`src/rtl/rram_pkg.sv`:
```
// Shared types and defaults for the RRAM read-capture path.
package rram_pkg;

  localparam int unsigned DefBSize = 4;
  localparam int unsigned DefXSize = 3;
  localparam int unsigned DefYSize = 5;

  typedef struct packed {
    logic [DefYSize+DefXSize-1:0] addr;
    logic                         err;
    logic [DefBSize-1:0]          data;
  } capture_entry_t;

  localparam int unsigned CaptureEntryW = $bits(capture_entry_t);

  typedef enum logic [1:0] {
    StIdle  = 2'd0,
    StArmed = 2'd1,
    StSense = 2'd2
  } rd_state_e;

endpackage

```
`src/rtl/rram_rd_fifo2.sv`:
```
// Two-entry valid/ready FIFO; a push into a full FIFO without a pop is dropped and flagged.
module rram_rd_fifo2 #(
  parameter int unsigned Width = 8
) (
  input  logic             clk_i,
  input  logic             rst_ni,
  input  logic             push_i,
  input  logic [Width-1:0] push_data_i,
  input  logic             pop_ready_i,
  output logic [Width-1:0] head_data_o,
  output logic             head_valid_o,
  output logic             drop_o
);

  logic [Width-1:0] mem_q [2];
  logic             wr_ptr_q, wr_ptr_d;
  logic             rd_ptr_q, rd_ptr_d;
  logic [1:0]       count_q, count_d;
  logic             pop, full, accept;

  assign pop    = (count_q != 2'd0) && pop_ready_i;
  assign full   = (count_q == 2'd2);
  // A pop in the same cycle frees the slot, so a full FIFO still accepts.
  assign accept = push_i && (!full || pop);
  assign drop_o = push_i && full && !pop;

  always_comb begin
    wr_ptr_d = wr_ptr_q;
    rd_ptr_d = rd_ptr_q;
    count_d  = count_q;
    if (accept) wr_ptr_d = ~wr_ptr_q;
    if (pop)    rd_ptr_d = ~rd_ptr_q;
    if (accept && !pop)      count_d = count_q + 2'd1;
    else if (!accept && pop) count_d = count_q - 2'd1;
  end

  always_ff @(posedge clk_i or negedge rst_ni) begin
    if (!rst_ni) begin
      mem_q[0] <= '0;
      mem_q[1] <= '0;
      wr_ptr_q <= 1'b0;
      rd_ptr_q <= 1'b0;
      count_q  <= 2'd0;
    end else begin
      if (accept) mem_q[wr_ptr_q] <= push_data_i;
      wr_ptr_q <= wr_ptr_d;
      rd_ptr_q <= rd_ptr_d;
      count_q  <= count_d;
    end
  end

  assign head_data_o  = mem_q[rd_ptr_q];
  assign head_valid_o = (count_q != 2'd0);

endmodule

```
`src/rtl/rram_read_capture.sv`:
```
// Follows the controller's READ/PRE/EN_SA sequence, samples the latch SA after it settles,
// and queues {addr, err, data} for the host.
module rram_read_capture
  import rram_pkg::*;
#(
  parameter int unsigned B_SIZE        = DefBSize,
  parameter int unsigned X_SIZE        = DefXSize,
  parameter int unsigned Y_SIZE        = DefYSize,
  parameter int unsigned SETTLE_CYCLES = 2
) (
  input  logic                     clk,
  input  logic                     reset,
  input  logic                     READ,
  input  logic                     PRE,
  input  logic                     EN_SA,
  input  logic [X_SIZE-1:0]        X_ADDRESS_IN,
  input  logic [Y_SIZE-1:0]        Y_ADDRESS_IN,
  input  logic [B_SIZE-1:0]        SA_OUT,
  input  logic [B_SIZE-1:0]        SA_OUT_B,
  output logic [B_SIZE-1:0]        DOUT,
  output logic [X_SIZE+Y_SIZE-1:0] DOUT_ADDR,
  output logic                     DOUT_ERR,
  output logic                     DOUT_VALID,
  input  logic                     DOUT_READY,
  output logic                     OVERFLOW
);

  localparam int unsigned AddrW  = X_SIZE + Y_SIZE;
  localparam int unsigned EntryW = AddrW + 1 + B_SIZE;
  localparam int unsigned CntW   = 4;

  rd_state_e         state_q, state_d;
  logic [CntW-1:0]   cnt_q, cnt_d;
  logic [AddrW-1:0]  tag_q, tag_d;
  logic              en_sa_q;
  logic              ovf_q;
  logic              push, drop, sa_err;
  logic [EntryW-1:0] push_entry, head_entry;

  // A pair is resolved only when the true and complement outputs differ.
  assign sa_err     = |(~(SA_OUT ^ SA_OUT_B));
  assign push_entry = {tag_q, sa_err, SA_OUT};

  always_comb begin
    state_d = state_q;
    cnt_d   = cnt_q;
    tag_d   = tag_q;
    push    = 1'b0;
    unique case (state_q)
      StIdle: begin
        if (READ && PRE) begin
          state_d = StArmed;
          tag_d   = {Y_ADDRESS_IN, X_ADDRESS_IN};
        end
      end
      StArmed: begin
        if (!READ) begin
          state_d = StIdle;
        end else if (EN_SA && !en_sa_q) begin
          state_d = StSense;
          cnt_d   = CntW'(SETTLE_CYCLES - 1);
        end
      end
      StSense: begin
        if (cnt_q == '0 && EN_SA && READ) begin
          push    = 1'b1;
          state_d = StIdle;
        end else if (!EN_SA || !READ) begin
          state_d = StIdle;
        end else begin
          cnt_d = cnt_q - 1'b1;
        end
      end
      default: state_d = StIdle;
    endcase
  end

  always_ff @(posedge clk or negedge reset) begin
    if (!reset) begin
      state_q <= StIdle;
      cnt_q   <= '0;
      tag_q   <= '0;
      en_sa_q <= 1'b0;
      ovf_q   <= 1'b0;
    end else begin
      state_q <= state_d;
      cnt_q   <= cnt_d;
      tag_q   <= tag_d;
      en_sa_q <= EN_SA;
      ovf_q   <= ovf_q | drop;
    end
  end

  rram_rd_fifo2 #(
    .Width(EntryW)
  ) u_fifo (
    .clk_i       (clk),
    .rst_ni      (reset),
    .push_i      (push),
    .push_data_i (push_entry),
    .pop_ready_i (DOUT_READY),
    .head_data_o (head_entry),
    .head_valid_o(DOUT_VALID),
    .drop_o      (drop)
  );

  assign {DOUT_ADDR, DOUT_ERR, DOUT} = head_entry;
  assign OVERFLOW = ovf_q;

endmodule

```
`config.mk`:
```
export PLATFORM = ihp-sg13g2
export DESIGN_NAME = rram_read_capture
export DESIGN_NICKNAME = d
export VERILOG_FILES = /design/src/rtl/rram_pkg.sv /design/src/rtl/rram_rd_fifo2.sv /design/src/rtl/rram_read_capture.sv
export SDC_FILE = /design/constraint.sdc
export NUM_CORES = 1
export LEC_CHECK = 0
export BUFFER_PORTS_ARGS = -buffer_cell sg13g2_buf_2
export CELL_PAD_IN_SITES_DETAIL_PLACEMENT = 0
export CELL_PAD_IN_SITES_GLOBAL_PLACEMENT = 1
export CORE_MARGIN = 35
export CORE_UTILIZATION = 30
export CTS_BUF_LIST = sg13g2_buf_2
export CTS_CLUSTER_DIAMETER = 80
export DETAILED_ROUTE_END_ITERATION = 6
export PLACE_DENSITY = 0.55
export SETUP_SLACK_MARGIN = 0.3
export SYNTH_ARGS = -nofsm -noshare
export SYNTH_HDL_FRONTEND = slang
export SYNTH_HIERARCHICAL = 1
export SYNTH_SLANG_ARGS = --single-unit
```
`constraint.sdc`:
```
create_clock -name clk -period 3.7 [get_ports clk]
set_clock_uncertainty 0.2 [all_clocks]
set_input_delay 0 -clock clk [delete_from_list [all_inputs] [get_ports clk]]
set_output_delay 0 -clock clk [all_outputs]
set_load 0.05 [all_outputs]
```
# Word level (Yosys, flattened, before mapping)
# Cells that the tools add are included.
# classes
order_cmp	3
bitwise	7
n_mul	0
add_sub_neg	3
div_mod_pow	0
reduce_logical	28
n_eq_ne	10
n_mux	21
n_shift	0
# ops
cell	count
13-bit 2-to-1 mux	4
26-bit bitwise mux	1
4-bit 2-to-1 mux	4
2-bit 2-to-1 mux	7
13-bit demux with 1-bit select	1
1-bit logical AND	11
2-bit inequality test (second input constant)	5
4-bit one-hot mux with 2 select lines	1
1-bit logical NOT	6
3-bit inequality test (second input constant)	2
2-bit one-hot mux with 3 select lines	1
2-bit nonzero test	3
5-bit AND reduction	1
2-bit equality test (second input constant)	2
2-bit >= comparator (second input constant)	2
4-bit logical NOT	1
1-bit inverter with 2-bit output	2
4-bit inverter	1
4-bit OR reduction	1
4-bit by 1-bit subtractor with 4-bit output (second input constant)	1
4-bit bitwise XOR	1
3-bit AND reduction	1
2-bit by 1-bit adder with 2-bit output (second input constant)	1
2-bit by 1-bit equality test with 1-bit output (second input constant)	1
other kinds (8)	11
# word_totals
reg_bits	46
ramBits	0
inputBits	22
n_memories	0
latchBits	0
romBits	0
out_inout_bits	15

# Depth between registers and ports, before layout
# Gate-level depths: netlist of the first run.
# depth
ltp_word	10
mapped_depth	7

# Hierarchy
# The synthesis of the first run kept the hierarchy.
# by_module_without_submodules
module	area_per_inst_um2	cells_per_inst	n_inst
rram_rd_fifo2	2485.7	97	1
rram_read_capture	1308.1	64	1

# Worst setup path before layout of the first run
# OpenSTA, ideal clock, no wires.
# synth_timing
path_type	flip-flop to flip-flop
start	register state_q[0]
end	register u_fifo/mem_q[14] (netlist name)
t_arrival_ns	1.085
path_stages_with_launch	8
n_path_buf	1
synth_period_minus_slack_ns	1.402
path_slack_ns	2.298
path_cell_list	dfrbpq_1 -> nand2b_1 -> nor2_1 -> and2_1 -> nor2b_1 -> o21ai_1 -> buf_8 -> mux2_1
# synth_between
elab_chain_cells	3
# synth_rtl
item	line	text
from (decl)	rram_read_capture.sv:32	rd_state_e state_q, state_d;
from (signal assigned)	rram_read_capture.sv:80	state_q <= StIdle;
from (signal assigned)	rram_read_capture.sv:86	state_q <= state_d;
2-bit equality test	rram_read_capture.sv:49	unique case (state_q)
1-bit 2-to-1 mux	rram_read_capture.sv:49	
net push	rram_read_capture.sv:37	logic push, drop, sa_err;
1-bit logical AND	rram_rd_fifo2.sv:24	assign accept = push_i && (!full || pop);
to (signal, indexed assignment)	rram_rd_fifo2.sv:45	if (accept) mem_q[wr_ptr_q] <= push_data_i;
to (decl)	rram_rd_fifo2.sv:15	logic [Width-1:0] mem_q [2];
# The timed path passes the listed nets, and every way through them passes these cells.
# A chain may end at the register's enable or synchronous reset.

# Worst setup path after layout of the first run
# layout_timing
start	register state_q[0]
end	register u_fifo/mem_q[13] (netlist name)
# The elaborated chain is that of the path after synthesis.

==> out/metrics.yaml, run 1 <==
reg2reg_slack_ps: 1930
syn_to_final_growth_pct: 23.00
numClockSinks: 46
dieArea_um2: 33290
critPathCapture: "u_fifo/mem_q[13]"
via_count: 1417
drive_gt1_share_pct: 22.41
power.share.combinational_pct: 11.0
r2r_start: "state_q[0]"
synthCells: 161
p_sw_mw: 0.1632
antenna_found_initial: 0
rsz0062_at_grt: "no"
maxCapViolations: 0
drt-initial-drc-count: 59
finalCriticalPeriod_ps: 1772
cts_made_buffers: 9
drc_errors: 0
worst_pin_slew_ps: 423.4
startpoint_type: "flip-flop"
r2r-end: "u_fifo/mem_q[13]"
tns_ps: 0
synth_seq_cells: 46
cts_tree: "built"
finalCritPeriodShare_pct: 47.88
crit_arrival_ps: 1710
synth_common_cells: "46 x dfrbpq_1, 41 x mux2_1, 7 x o21ai_1"
firstDrtPassIters: 2
syn_nets: 183
insertion_delay_ps: 250
p_int_mw: 0.8350
setup_slack_ps: 1928
n_tap_cell: 0
required_ps: 3640
drv_slew: 0
switching_share_pct: 16.34
synth_cell_types: 26
critPathLaunch: "state_q[0]"
fmax_ghz: 0.5645
netlist.area_leader.share_pct: 59.40
wl_mm: 7.149
placeableCoreArea_um2: 12310
num_io_pins: 37
grt_overflow: 0
synth.area.top_cells: "dfrbpq_1 59%, mux2_1 20%, mux2_2 3.2%, o21ai_1 1.7%, xor2_1 1.5%"
detail_route.vias_per_cell: 5.880
grt_util_all_layers_pct: 2.976
status: "finished clean"
place_ws_ps: 1899
hp-class: "flip-flop to flip-flop"
crit_fanout: 8
start_util_pct: 30.81
reg2reg_depth: 7
synth.yosys.seq_area_share_pct: 59.40
path_clk_slew_ps: 60
power_frac_seq_pct: 74.0
cts_root_buf: "buf_2"
synth_area_per_cell_um2: 23.56
postRouteAntennaNets: 0
post-synth-top-count-cell: "dfrbpq_1"
ctsHtreeMaxLevel: 3
io_buffers: 36
p_clk_share_pct: 15.0
first_global_vias: 1601
worst_setup_path_end_kind: "flip-flop"
crit_type: "flip-flop to flip-flop"
fanout_violations: 0
leakagePower_nw: 504.8
yosys_warnings: 4
place.gp.congestion: 0.4897
synth_flop_cell: "dfrbpq_1"
pwr_density_cell_nw_per_um2: 214.0
wl_per_cell_um: 29.66
n_antenna_cell: 0
slew_headroom_pct: 83.11
die_w_um: 182.5
grt_pass1_wl_mm: 10.91
syn_area_um2: 3794
vdd_drop_max_mv: 2.809
fin_nets: 263
finalHoldViolCount: 0
yosys.area.top_type: "dfrbpq_1"
cts_buffer_depth: 2
rows: 29
setup_viol: 0
dp_hpwl_mm: 5.587
fp.dieH_um: 182.5
grt_max_degree: 9
==> routing by layer <==
layer | vias up | GRT usage, % | wire, um
Metal1 | 759 | - | -
Metal2 | 658 | 7.026 | 3905
Metal3 | 0 | 5.069 | 3244
Metal4 | 0 | 0 | 0
Metal5 | - | 0 | 0
==> layout make-up <==
class,count,area [um^2]
Inverter,6,32.66
Clock inverter,2,10.89
Clock buffer,9,81.65
Timing Repair Buffer,74,856.4
Fill cell,772,7646
Sequential cell,46,2253
Multi-Input combinational cell,104,1432
==> state kept, by name, summed over array words and instances (netlist names) <==
name / cells
tag_q: 8
u_fifo/count_q: 2
OVERFLOW: 1
u_fifo/wr_ptr_q: 1
u_fifo/mem_q: 26
state_q: 2
u_fifo/rd_ptr_q: 1
en_sa_q: 1
cnt_q: 4
==> cells in the final DEF (no fill, tap or decap) <==
| master | Yosys | final |
|---|---|---|
| nand2b_2 | 2 | 2 |
| buf_2 | 0 | 45 |
| a21oi_1 | 3 | 3 |
| nor2b_1 | 4 | 4 |
| o21ai_1 | 7 | 7 |
| nand2b_1 | 2 | 2 |
| buf_1 | 2 | 10 |
| and2_1 | 5 | 5 |
| mux2_2 | 6 | 6 |
| xnor2_1 | 2 | 2 |
| xor2_1 | 4 | 4 |
| inv_1 | 6 | 8 |
| or2_1 | 4 | 4 |
| mux2_1 | 41 | 41 |
| dfrbpq_1 | 46 | 46 |
| nand4_1 | 1 | 1 |
| dlygate4sd3_1 | 0 | 28 |
| nor3_1 | 5 | 5 |
| nand3b_1 | 1 | 1 |
| nor3_2 | 1 | 1 |
| nand3_1 | 1 | 1 |
| a22oi_1 | 3 | 3 |
| a221oi_1 | 1 | 1 |
| nor2_1 | 6 | 6 |
| nand2_1 | 4 | 4 |
| nor4_1 | 1 | 1 |
==> metrics by stage <==
stage / instances / utilization (%) / cell area, um^2 / power (mW) / hold slack, ps
after floorplan: 161 / - / 3794 / 0.7936 / -167.8
after global placement: 202 / 33.44 / 4117 / 0.8255 / -94.32
after detailed placement: 202 / 33.44 / 4117 / 0.8287 / -88.68
after CTS: 241 / 37.90 / 4667 / 1.008 / 86.24
after global routing: 241 / 37.90 / 4667 / 1.036 / 71.01
final: 241 / 37.90 / 4667 / 0.9987 / 93.60
==> worst min-delay path by stage <==
stage	from	end	slack [ps]	cells after the start
3_5_place_dp	EN_SA	en_sa_q	-90	1
4_1_cts	PRE	state_q[0]	90	4
6_report	cnt_q[3]	cnt_q[3]	90	2
3_3_place_gp	EN_SA	en_sa_q	-90	1
2_1_floorplan	EN_SA	en_sa_q	-170	0
5_1_grt	PRE	state_q[0]	70	4
==> worst max-delay path, cell delays in order, from the launching register on <==
cell	delay [ps]
dfrbpq_1	230
nand2b_1	130
nor2_1	110
and2_1	180
nor2b_1	130
o21ai_1	210
buf_1	260
mux2_2	190
==> cells by family after synthesis <==
group           after synthesis  share of synthesized area (%)
compound gates               14                          3.632
simple gates                 37                          9.039
buf+inv                      11                          2.870
xor+xnor                      6                          2.296
flops                        46                          59.40
mux                          47                          22.76
==> power by group through the flow <==
stage	Clock (mW)	Sequential (mW)	Combinational, mW
2_1_floorplan	0	0.743	0.0502
3_3_place_gp	0	0.751	0.0748
3_5_place_dp	0	0.752	0.0768
4_1_cts	0.159	0.739	0.110
5_1_grt	0.177	0.740	0.119
6_report	0.150	0.739	0.110
==> repair_timing <==
| item | in CTS | in global routing |
|---|---|---|
| setup buffers | 0 | 0 |
| hold buffers | 28 | 0 |
| resized for setup | 0 | 0 |
| hold endpoints to repair | 34 | 0 |
Power figures use the tool's default switching activity.
==> inputs of run 2 (changes only) <==
--- a/config.mk
+++ b/config.mk
@@ -13,7 +13,7 @@
 export CTS_BUF_LIST = sg13g2_buf_2
 export CTS_CLUSTER_DIAMETER = 80
 export DETAILED_ROUTE_END_ITERATION = 6
-export PLACE_DENSITY = 0.55
+export PLACE_DENSITY = 0.57
 export SETUP_SLACK_MARGIN = 0.3
 export SYNTH_ARGS = -nofsm -noshare
 export SYNTH_HDL_FRONTEND = slang
==> constraint.sdc (replaced) <==
create_clock -name clk -period 1.5 [get_ports clk]
set_clock_uncertainty 0.2 [all_clocks]
set_input_delay 0 -clock clk [delete_from_list [all_inputs] [get_ports clk]]
set_output_delay 0 -clock clk [all_outputs]
set_load 0.05 [all_outputs]
==> run 2 against run 1 <==
Global-route usage barely moved; via count is 0.21% higher; register-to-register slack got worse by 1700 ps; combinational power is 140% higher; utilization is 1.3 points higher; flip-flop and latch count stayed put; critical path type is now primary input to flip-flop; sequential share of layout area down 1.3 points; critical path depth increased by 2.
==> out/metrics.yaml, run 2 (synthesis results as in run 1) <==
detail_route.vias_per_cell: 5.547  # -5.7%
leakagePower_nw: 498.2  # -1.3%
path_clk_slew_ps: 80  # +20 ps
firstDrtPassIters: 3  # +1
vdd_drop_max_mv: 4.371  # +56%
cts_buffer_depth: 2  # unchanged
cts_made_buffers: 9  # unchanged
dp_hpwl_mm: 5.206  # -6.8%
crit_fanout: 8  # unchanged
largest_reg_flops: 26  # unchanged
first_global_vias: 1599  # -0.12%
worst_path_max_delay_cell: "dlygate4sd3_1"
fin_nets: 273  # +3.8%
finalHoldViolCount: 0  # unchanged
num_io_pins: 37  # unchanged
reg2reg_slack_ps: 200  # -1730 ps
insertion_delay_ps: 270  # +20 ps
rows: 29  # unchanged
start_util_pct: 30.81  # unchanged
slew_headroom_pct: 90.92  # +7.8 points
grt_max_degree: 9  # unchanged
cts_tree: "built"
antenna_found_initial: 0  # unchanged
required_ps: 1440  # -2200 ps
grt_util_all_layers_pct: 2.945  # -0.032 points
slowest_delay_ps: 380  # +120 ps
drv_slew: 0  # unchanged
fmax_ghz: 0.7663
die_w_um: 182.5  # unchanged
status: "finished clean"
via_count: 1420  # +0.21%
dieArea_um2: 33290  # unchanged
critPathBufInv: 3  # +2
cts_root_buf: "buf_2"
wl_mm: 7.002  # -2.1%
path_cells: "buf_2 > dlygate4sd3_1 > nand2_1 > nor2_2 > and2_2 > nor2b_2 > o21ai_1 > buf_4 > mux2_1"
final_common_cell: "buf_2"
worst_pin_slew_ps: 227.8  # -195.7 ps
syn_to_final_growth_pct: 27.12
crit_type: "primary input to flip-flop"
drt-initial-drc-count: 45  # -24%
grt_overflow: 0  # unchanged
finalCritPeriodShare_pct: 86.99
place.gp.congestion: 0.4891  # -0.12%
cp_top_family: "buffers and inverters"
largestRegisters: "u_fifo/mem_q: 26 flops, tag_q: 8 flops, cnt_q: 4 flops"
crit_arrival_ps: 1250  # -460 ps
placed_area_um2: 4195  # +1.9%
n_tap_cell: 0  # unchanged
fanout_violations: 0  # unchanged
setup_viol: 0  # unchanged
worst_setup_path_end_kind: "flip-flop"
drive_gt1_share_pct: 31.64  # +9.2 points
drc_errors: 0  # unchanged
final_cell_mix: "56 x buf_2, 41 x mux2_1, 40 x dfrbpq_1"
maxCapViolations: 0  # unchanged
rsz0062_at_grt: "yes"
ctsHtreeMaxLevel: 3  # unchanged
total_power_mw: 2.536  # +150%
grt_pass1_wl_mm: 10.73  # -1.7%
postRouteAntennaNets: 0  # unchanged
placeableCoreArea_um2: 12310  # unchanged
final_area_um2: 4823  # +3.3%
whs_ps: 85.46  # -8.137 ps
pwr_density_cell_nw_per_um2: 525.9  # +150%
fp.dieH_um: 182.5  # unchanged
numClockSinks: 46  # unchanged
tns_ps: 0  # unchanged
hp-class: "primary input to flip-flop"
finalCriticalPeriod_ps: 1305
n_antenna_cell: 0  # unchanged
startpoint_type: "primary input"
top_register: "u_fifo/mem_q"
io_buffers: 36  # unchanged
wl_per_cell_um: 27.35  # -7.8%
## run 2: cell count changes in the layout (fill, tap and decap cells not counted), moves of 3 or more
cell	before	now
dlygate4sd3_1	28	22
dfrbpq_2	0	6
buf_1	10	16
buf_2	45	56
dfrbpq_1	46	40
buf_4	0	3
## run 2: cell type report
type	instances	area, um^2
fillers	760	7490
flip-flops and latches	46	2264
multi-input cells	104	1464
repair buffers	84	923.5
clock buffers	14	127.0
inverters	6	32.66
clock inverters	2	10.89
## run 2: worst register-to-register path: stages (launching register included)
cell and delay (ps):
dfrbpq_2 200, nand2b_2 120, nor2_2 70, and2_2 120
nor2b_2 100, o21ai_1 100, buf_4 140, mux2_1 140
## run 2: report_power, final
group	switching, mW	internal [mW]
logic	0.115	0.146
clock network	0.276	0.186
registers	0.0415	1.77
total	0.433	2.10
## run 2: path summary, 6_finish.rpt
kind,cells after the start,start,endpoint
min in group asynchronous,2,reset,u_fifo/count_q[1]
min reg2reg,2,cnt_q[3],cnt_q[3]
max in group asynchronous,4,reset,tag_q[3]
max reg2reg,7,state_q[0],u_fifo/mem_q[15]
max,9,EN_SA,u_fifo/mem_q[15]
min,3,X_ADDRESS_IN[2],tag_q[2]
## run 2: repair_timing
| action | 4_1_cts | 5_1_grt |
|---|---|---|
| cloned | 0 | 0 |
| setup endpoints to repair | 36 | 29 |
| hold buffers | 21 | 1 |
| gates resized for setup | 10 | 4 |
| setup buffers | 8 | 3 |
| endpoints found under the hold margin | 39 | 1 |
| pin swaps | 3 | 2 |
## run 2: per-stage QoR
step	utilization (%)	worst slack, ps	instances
4_1_cts	38.71	166.0	252
3_5_place_dp	34.07	72.23	207
6_report	39.17	195.1	256
3_3_place_gp	34.07	102.4	207
2_1_floorplan	-	150.1	161
5_1_grt	39.17	115.5	256
## run 2: metal layers
layer	up-vias	wire length [um]	track usage (%)
Metal3	4	3359	5.151
Metal5	-	0	0
Metal4	0	12	0
Metal2	634	3631	6.779
Metal1	782	-	-
==> inputs of run 3 (changes only) <==
--- a/config.mk
+++ b/config.mk
@@ -5,7 +5,6 @@
 export SDC_FILE = /design/constraint.sdc
 export NUM_CORES = 1
 export LEC_CHECK = 0
-export BUFFER_PORTS_ARGS = -buffer_cell sg13g2_buf_2
 export CELL_PAD_IN_SITES_DETAIL_PLACEMENT = 0
 export CELL_PAD_IN_SITES_GLOBAL_PLACEMENT = 1
 export CORE_MARGIN = 35
@@ -13,7 +12,9 @@
 export CTS_BUF_LIST = sg13g2_buf_2
 export CTS_CLUSTER_DIAMETER = 80
 export DETAILED_ROUTE_END_ITERATION = 6
-export PLACE_DENSITY = 0.57
+export DONT_BUFFER_PORTS = 1
+export PLACE_DENSITY = 0.52
+export REMOVE_ABC_BUFFERS = 1
 export SETUP_SLACK_MARGIN = 0.3
 export SYNTH_ARGS = -nofsm -noshare
 export SYNTH_HDL_FRONTEND = slang
==> run 3 against run 2 <==
The run now ends with fanout limit unresolved; utilization shrank 2.6 points; routed wire length grew 2.4%; combinational power down 6%; die area is the same; hold slack got worse by 57 ps; clock power shrank 18%; non-clock buffer count decreased by 39; register-to-register slack better by 30 ps; first-iteration DRC count grew 27%; worst setup slack improved by 30 ps.
==> out/metrics.yaml, run 3 (synthesis results as in run 1) <==
status: "finished, violations left"
violations: "fanout limit"
final_area_um2: 4507  # -6.5%
first_global_vias: 1471  # -8.0%
drv_slew: 0  # unchanged
detail_route.vias_per_cell: 6.259  # +13%
reg2reg_slack_ps: 220  # +30 ps
antenna_found_initial: 0  # unchanged
crit_type: "flip-flop to flip-flop"
wl_mm: 7.169  # +2.4%
p_int_mw: 2.025  # -3.7%
drc_errors: 0  # unchanged
finalCritPeriodShare_pct: 85.01  # -2.0 points
finalCriticalPeriod_ps: 1275  # -29.82 ps
crit_arrival_ps: 1210  # -40 ps
postRouteAntennaNets: 0  # unchanged
whs_ps: 27.99  # -57.47 ps
drt-initial-drc-count: 57  # +27%
metal3_length_mm: 3.249  # -3.3%
grt_overflow: 0  # unchanged
num_io_pins: 37  # unchanged
worst_setup_path_end_kind: "flip-flop"
rsz0062_at_grt: "yes"
n_antenna_cell: 0  # unchanged
firstDrtPassIters: 4  # +1
tns_ps: 0  # unchanged
via_count: 1327  # -6.5%
grt_pass1_wl_mm: 10.77  # +0.40%
hp-class: "primary input to flip-flop"
final_common_cell: "dfrbpq_1"
setup_slack_ps: 224.9  # +29.82 ps
setup_viol: 0  # unchanged
grt_util_all_layers_pct: 2.968  # +0.023 points
numClockSinks: 46  # unchanged
cts_made_buffers: 9  # unchanged
power.share.combinational_pct: 10.1  # -0.2 points
r2r_start: "cnt_q[0]"
crit_fanout: 8  # unchanged
wl_per_cell_um: 33.82  # +24%
r2r-end: "u_fifo/mem_q[13]"
finalHoldViolCount: 0  # unchanged
grt_max_degree: 47  # +38
min_from: "Y_ADDRESS_IN[1]"
holdPathStages: 2  # -1
dieArea_um2: 33290  # unchanged
power_frac_seq_pct: 74.4  # +2.9 points
p_clk_share_pct: 15.5  # -2.7 points
start_util_pct: 30.81  # unchanged
cts_root_buf: "buf_2"
dp_hpwl_mm: 5.109  # -1.9%
placeableCoreArea_um2: 12310  # unchanged
p_sw_mw: 0.4144  # -4.2%
required_ps: 1440  # about the same
ctsHtreeMaxLevel: 3  # unchanged
wl_metal2_mm: 3.898  # +7.4%
seq_area_um2: 2263  # about the same
fmax_ghz: 0.7843  # +2.3%
holdPathEnd: "tag_q[4]"
startpoint_type: "flip-flop"
largest_reg_flops: 26  # unchanged
insertion_delay_ps: 260  # about the same
maxCapViolations: 0  # unchanged
critPathLaunch: "cnt_q[0]"
n_tap_cell: 0  # unchanged
fin_nets: 234  # -14%
worst_pin_slew_ps: 241.3  # +13.52 ps
rows: 29  # unchanged
reg2reg_depth: 6  # -1
io_buffers: 0  # -100%
multi_input_area_um2: 1473  # +0.62%
final_cell_mix: "41 x dfrbpq_1, 35 x mux2_1, 22 x dlygate4sd3_1"
vdd_drop_max_mv: 4.985  # +14%
place.gp.congestion: 0.5013  # +2.5%
wl_metal4_um: 21  # +75%
leakagePower_nw: 515.8  # +3.5%
worst_path_max_delay_cell: "dfrbpq_2"
cts_tree: "built"
drive_gt1_share_pct: 21.23  # -10 points
path_clk_slew_ps: 80  # about the same
slew_headroom_pct: 90.38  # -0.54 points
switching_share_pct: 16.98  # -0.078 points
place_ws_ps: 69.79  # -2.443 ps
slowest_delay_ps: 210  # -170 ps
pwr_density_cell_nw_per_um2: 541.4  # +3.0%
fp.dieH_um: 182.5  # unchanged
fillers: 763  # +0.39%
placed_area_um2: 3798  # -9.5%
path_cells: "nor4_2 > and2_2 > nor2b_2 > o21ai_1 > buf_4 > mux2_2"
fanout_violations: 1  # +1
largestRegisters: "u_fifo/mem_q: 26 flops, tag_q: 8 flops, cnt_q: 4 flops"
die_w_um: 182.5  # unchanged
top_register: "u_fifo/mem_q"
cts_buffer_depth: 2  # unchanged
syn_to_final_growth_pct: 18.79
[run 3: power by group through the flow]
stage / registers (mW) / clock network [mW] / logic (mW)
after floorplan: 1.84 / 0 / 0.118
after global placement: 1.85 / 0 / 0.140
after detailed placement: 1.85 / 0 / 0.143
after CTS: 1.82 / 0.393 / 0.217
after global routing: 1.82 / 0.436 / 0.269
final: 1.82 / 0.378 / 0.246
[run 3: layout make-up]
cell class / instances / share of cell area (%)
inverters: 6 / 0.7246
multi-input cells: 104 / 32.69
repair buffers: 45 / 14.33
clock inverters: 2 / 0.2415
flip-flops and latches: 46 / 50.20
clock buffers: 9 / 1.812
[run 3: how the worst max path moves through the flow]
| stage | cells after the start | to |
|---|---|---|
| floorplan | 6 | u_fifo/mem_q[13] |
| global placement | 6 | u_fifo/mem_q[24] |
| detailed placement | 6 | u_fifo/mem_q[24] |
| CTS | 6 | u_fifo/mem_q[24] |
| global route | 6 | u_fifo/mem_q[14] |
| finish | 6 | u_fifo/mem_q[13] |
[run 3: critical path: cells and delay by family, from the launching register on]
| family | cells | cell delay [ps] |
|---|---|---|
| AO/OA/AOI/OAI | 1 | 80 |
| AND/OR/NAND/NOR | 3 | 390 |
| flip-flops | 1 | 210 |
| buffers and inverters | 1 | 130 |
| multiplexers | 1 | 150 |
[run 3: timing repair]
| action | CTS | global route |
|---|---|---|
| hold buffers | 21 | 2 |
| gates resized for setup | 14 | 16 |
| endpoints found under the hold margin | 80 | 46 |
| setup buffers | 9 | 3 |
| pin swaps | 3 | 3 |
| endpoints found under the setup margin | 39 | 44 |
[run 3: stage by stage]
step	std cells	utilization, %	power [mW]
3_3_place_gp	166	30.84	1.988
6_report	212	36.60	2.440
2_1_floorplan	156	-	1.956
4_1_cts	207	35.31	2.426
5_1_grt	212	36.60	2.524
3_5_place_dp	166	30.84	1.995
[run 3: layer usage]
layer	part of all wire (%)	vias to the layer above	GRT usage [%]
Metal3	45	8	5.141
Metal5	0	-	0
Metal1	-	702	-
Metal4	0.29	0	0
Metal2	54	617	6.896
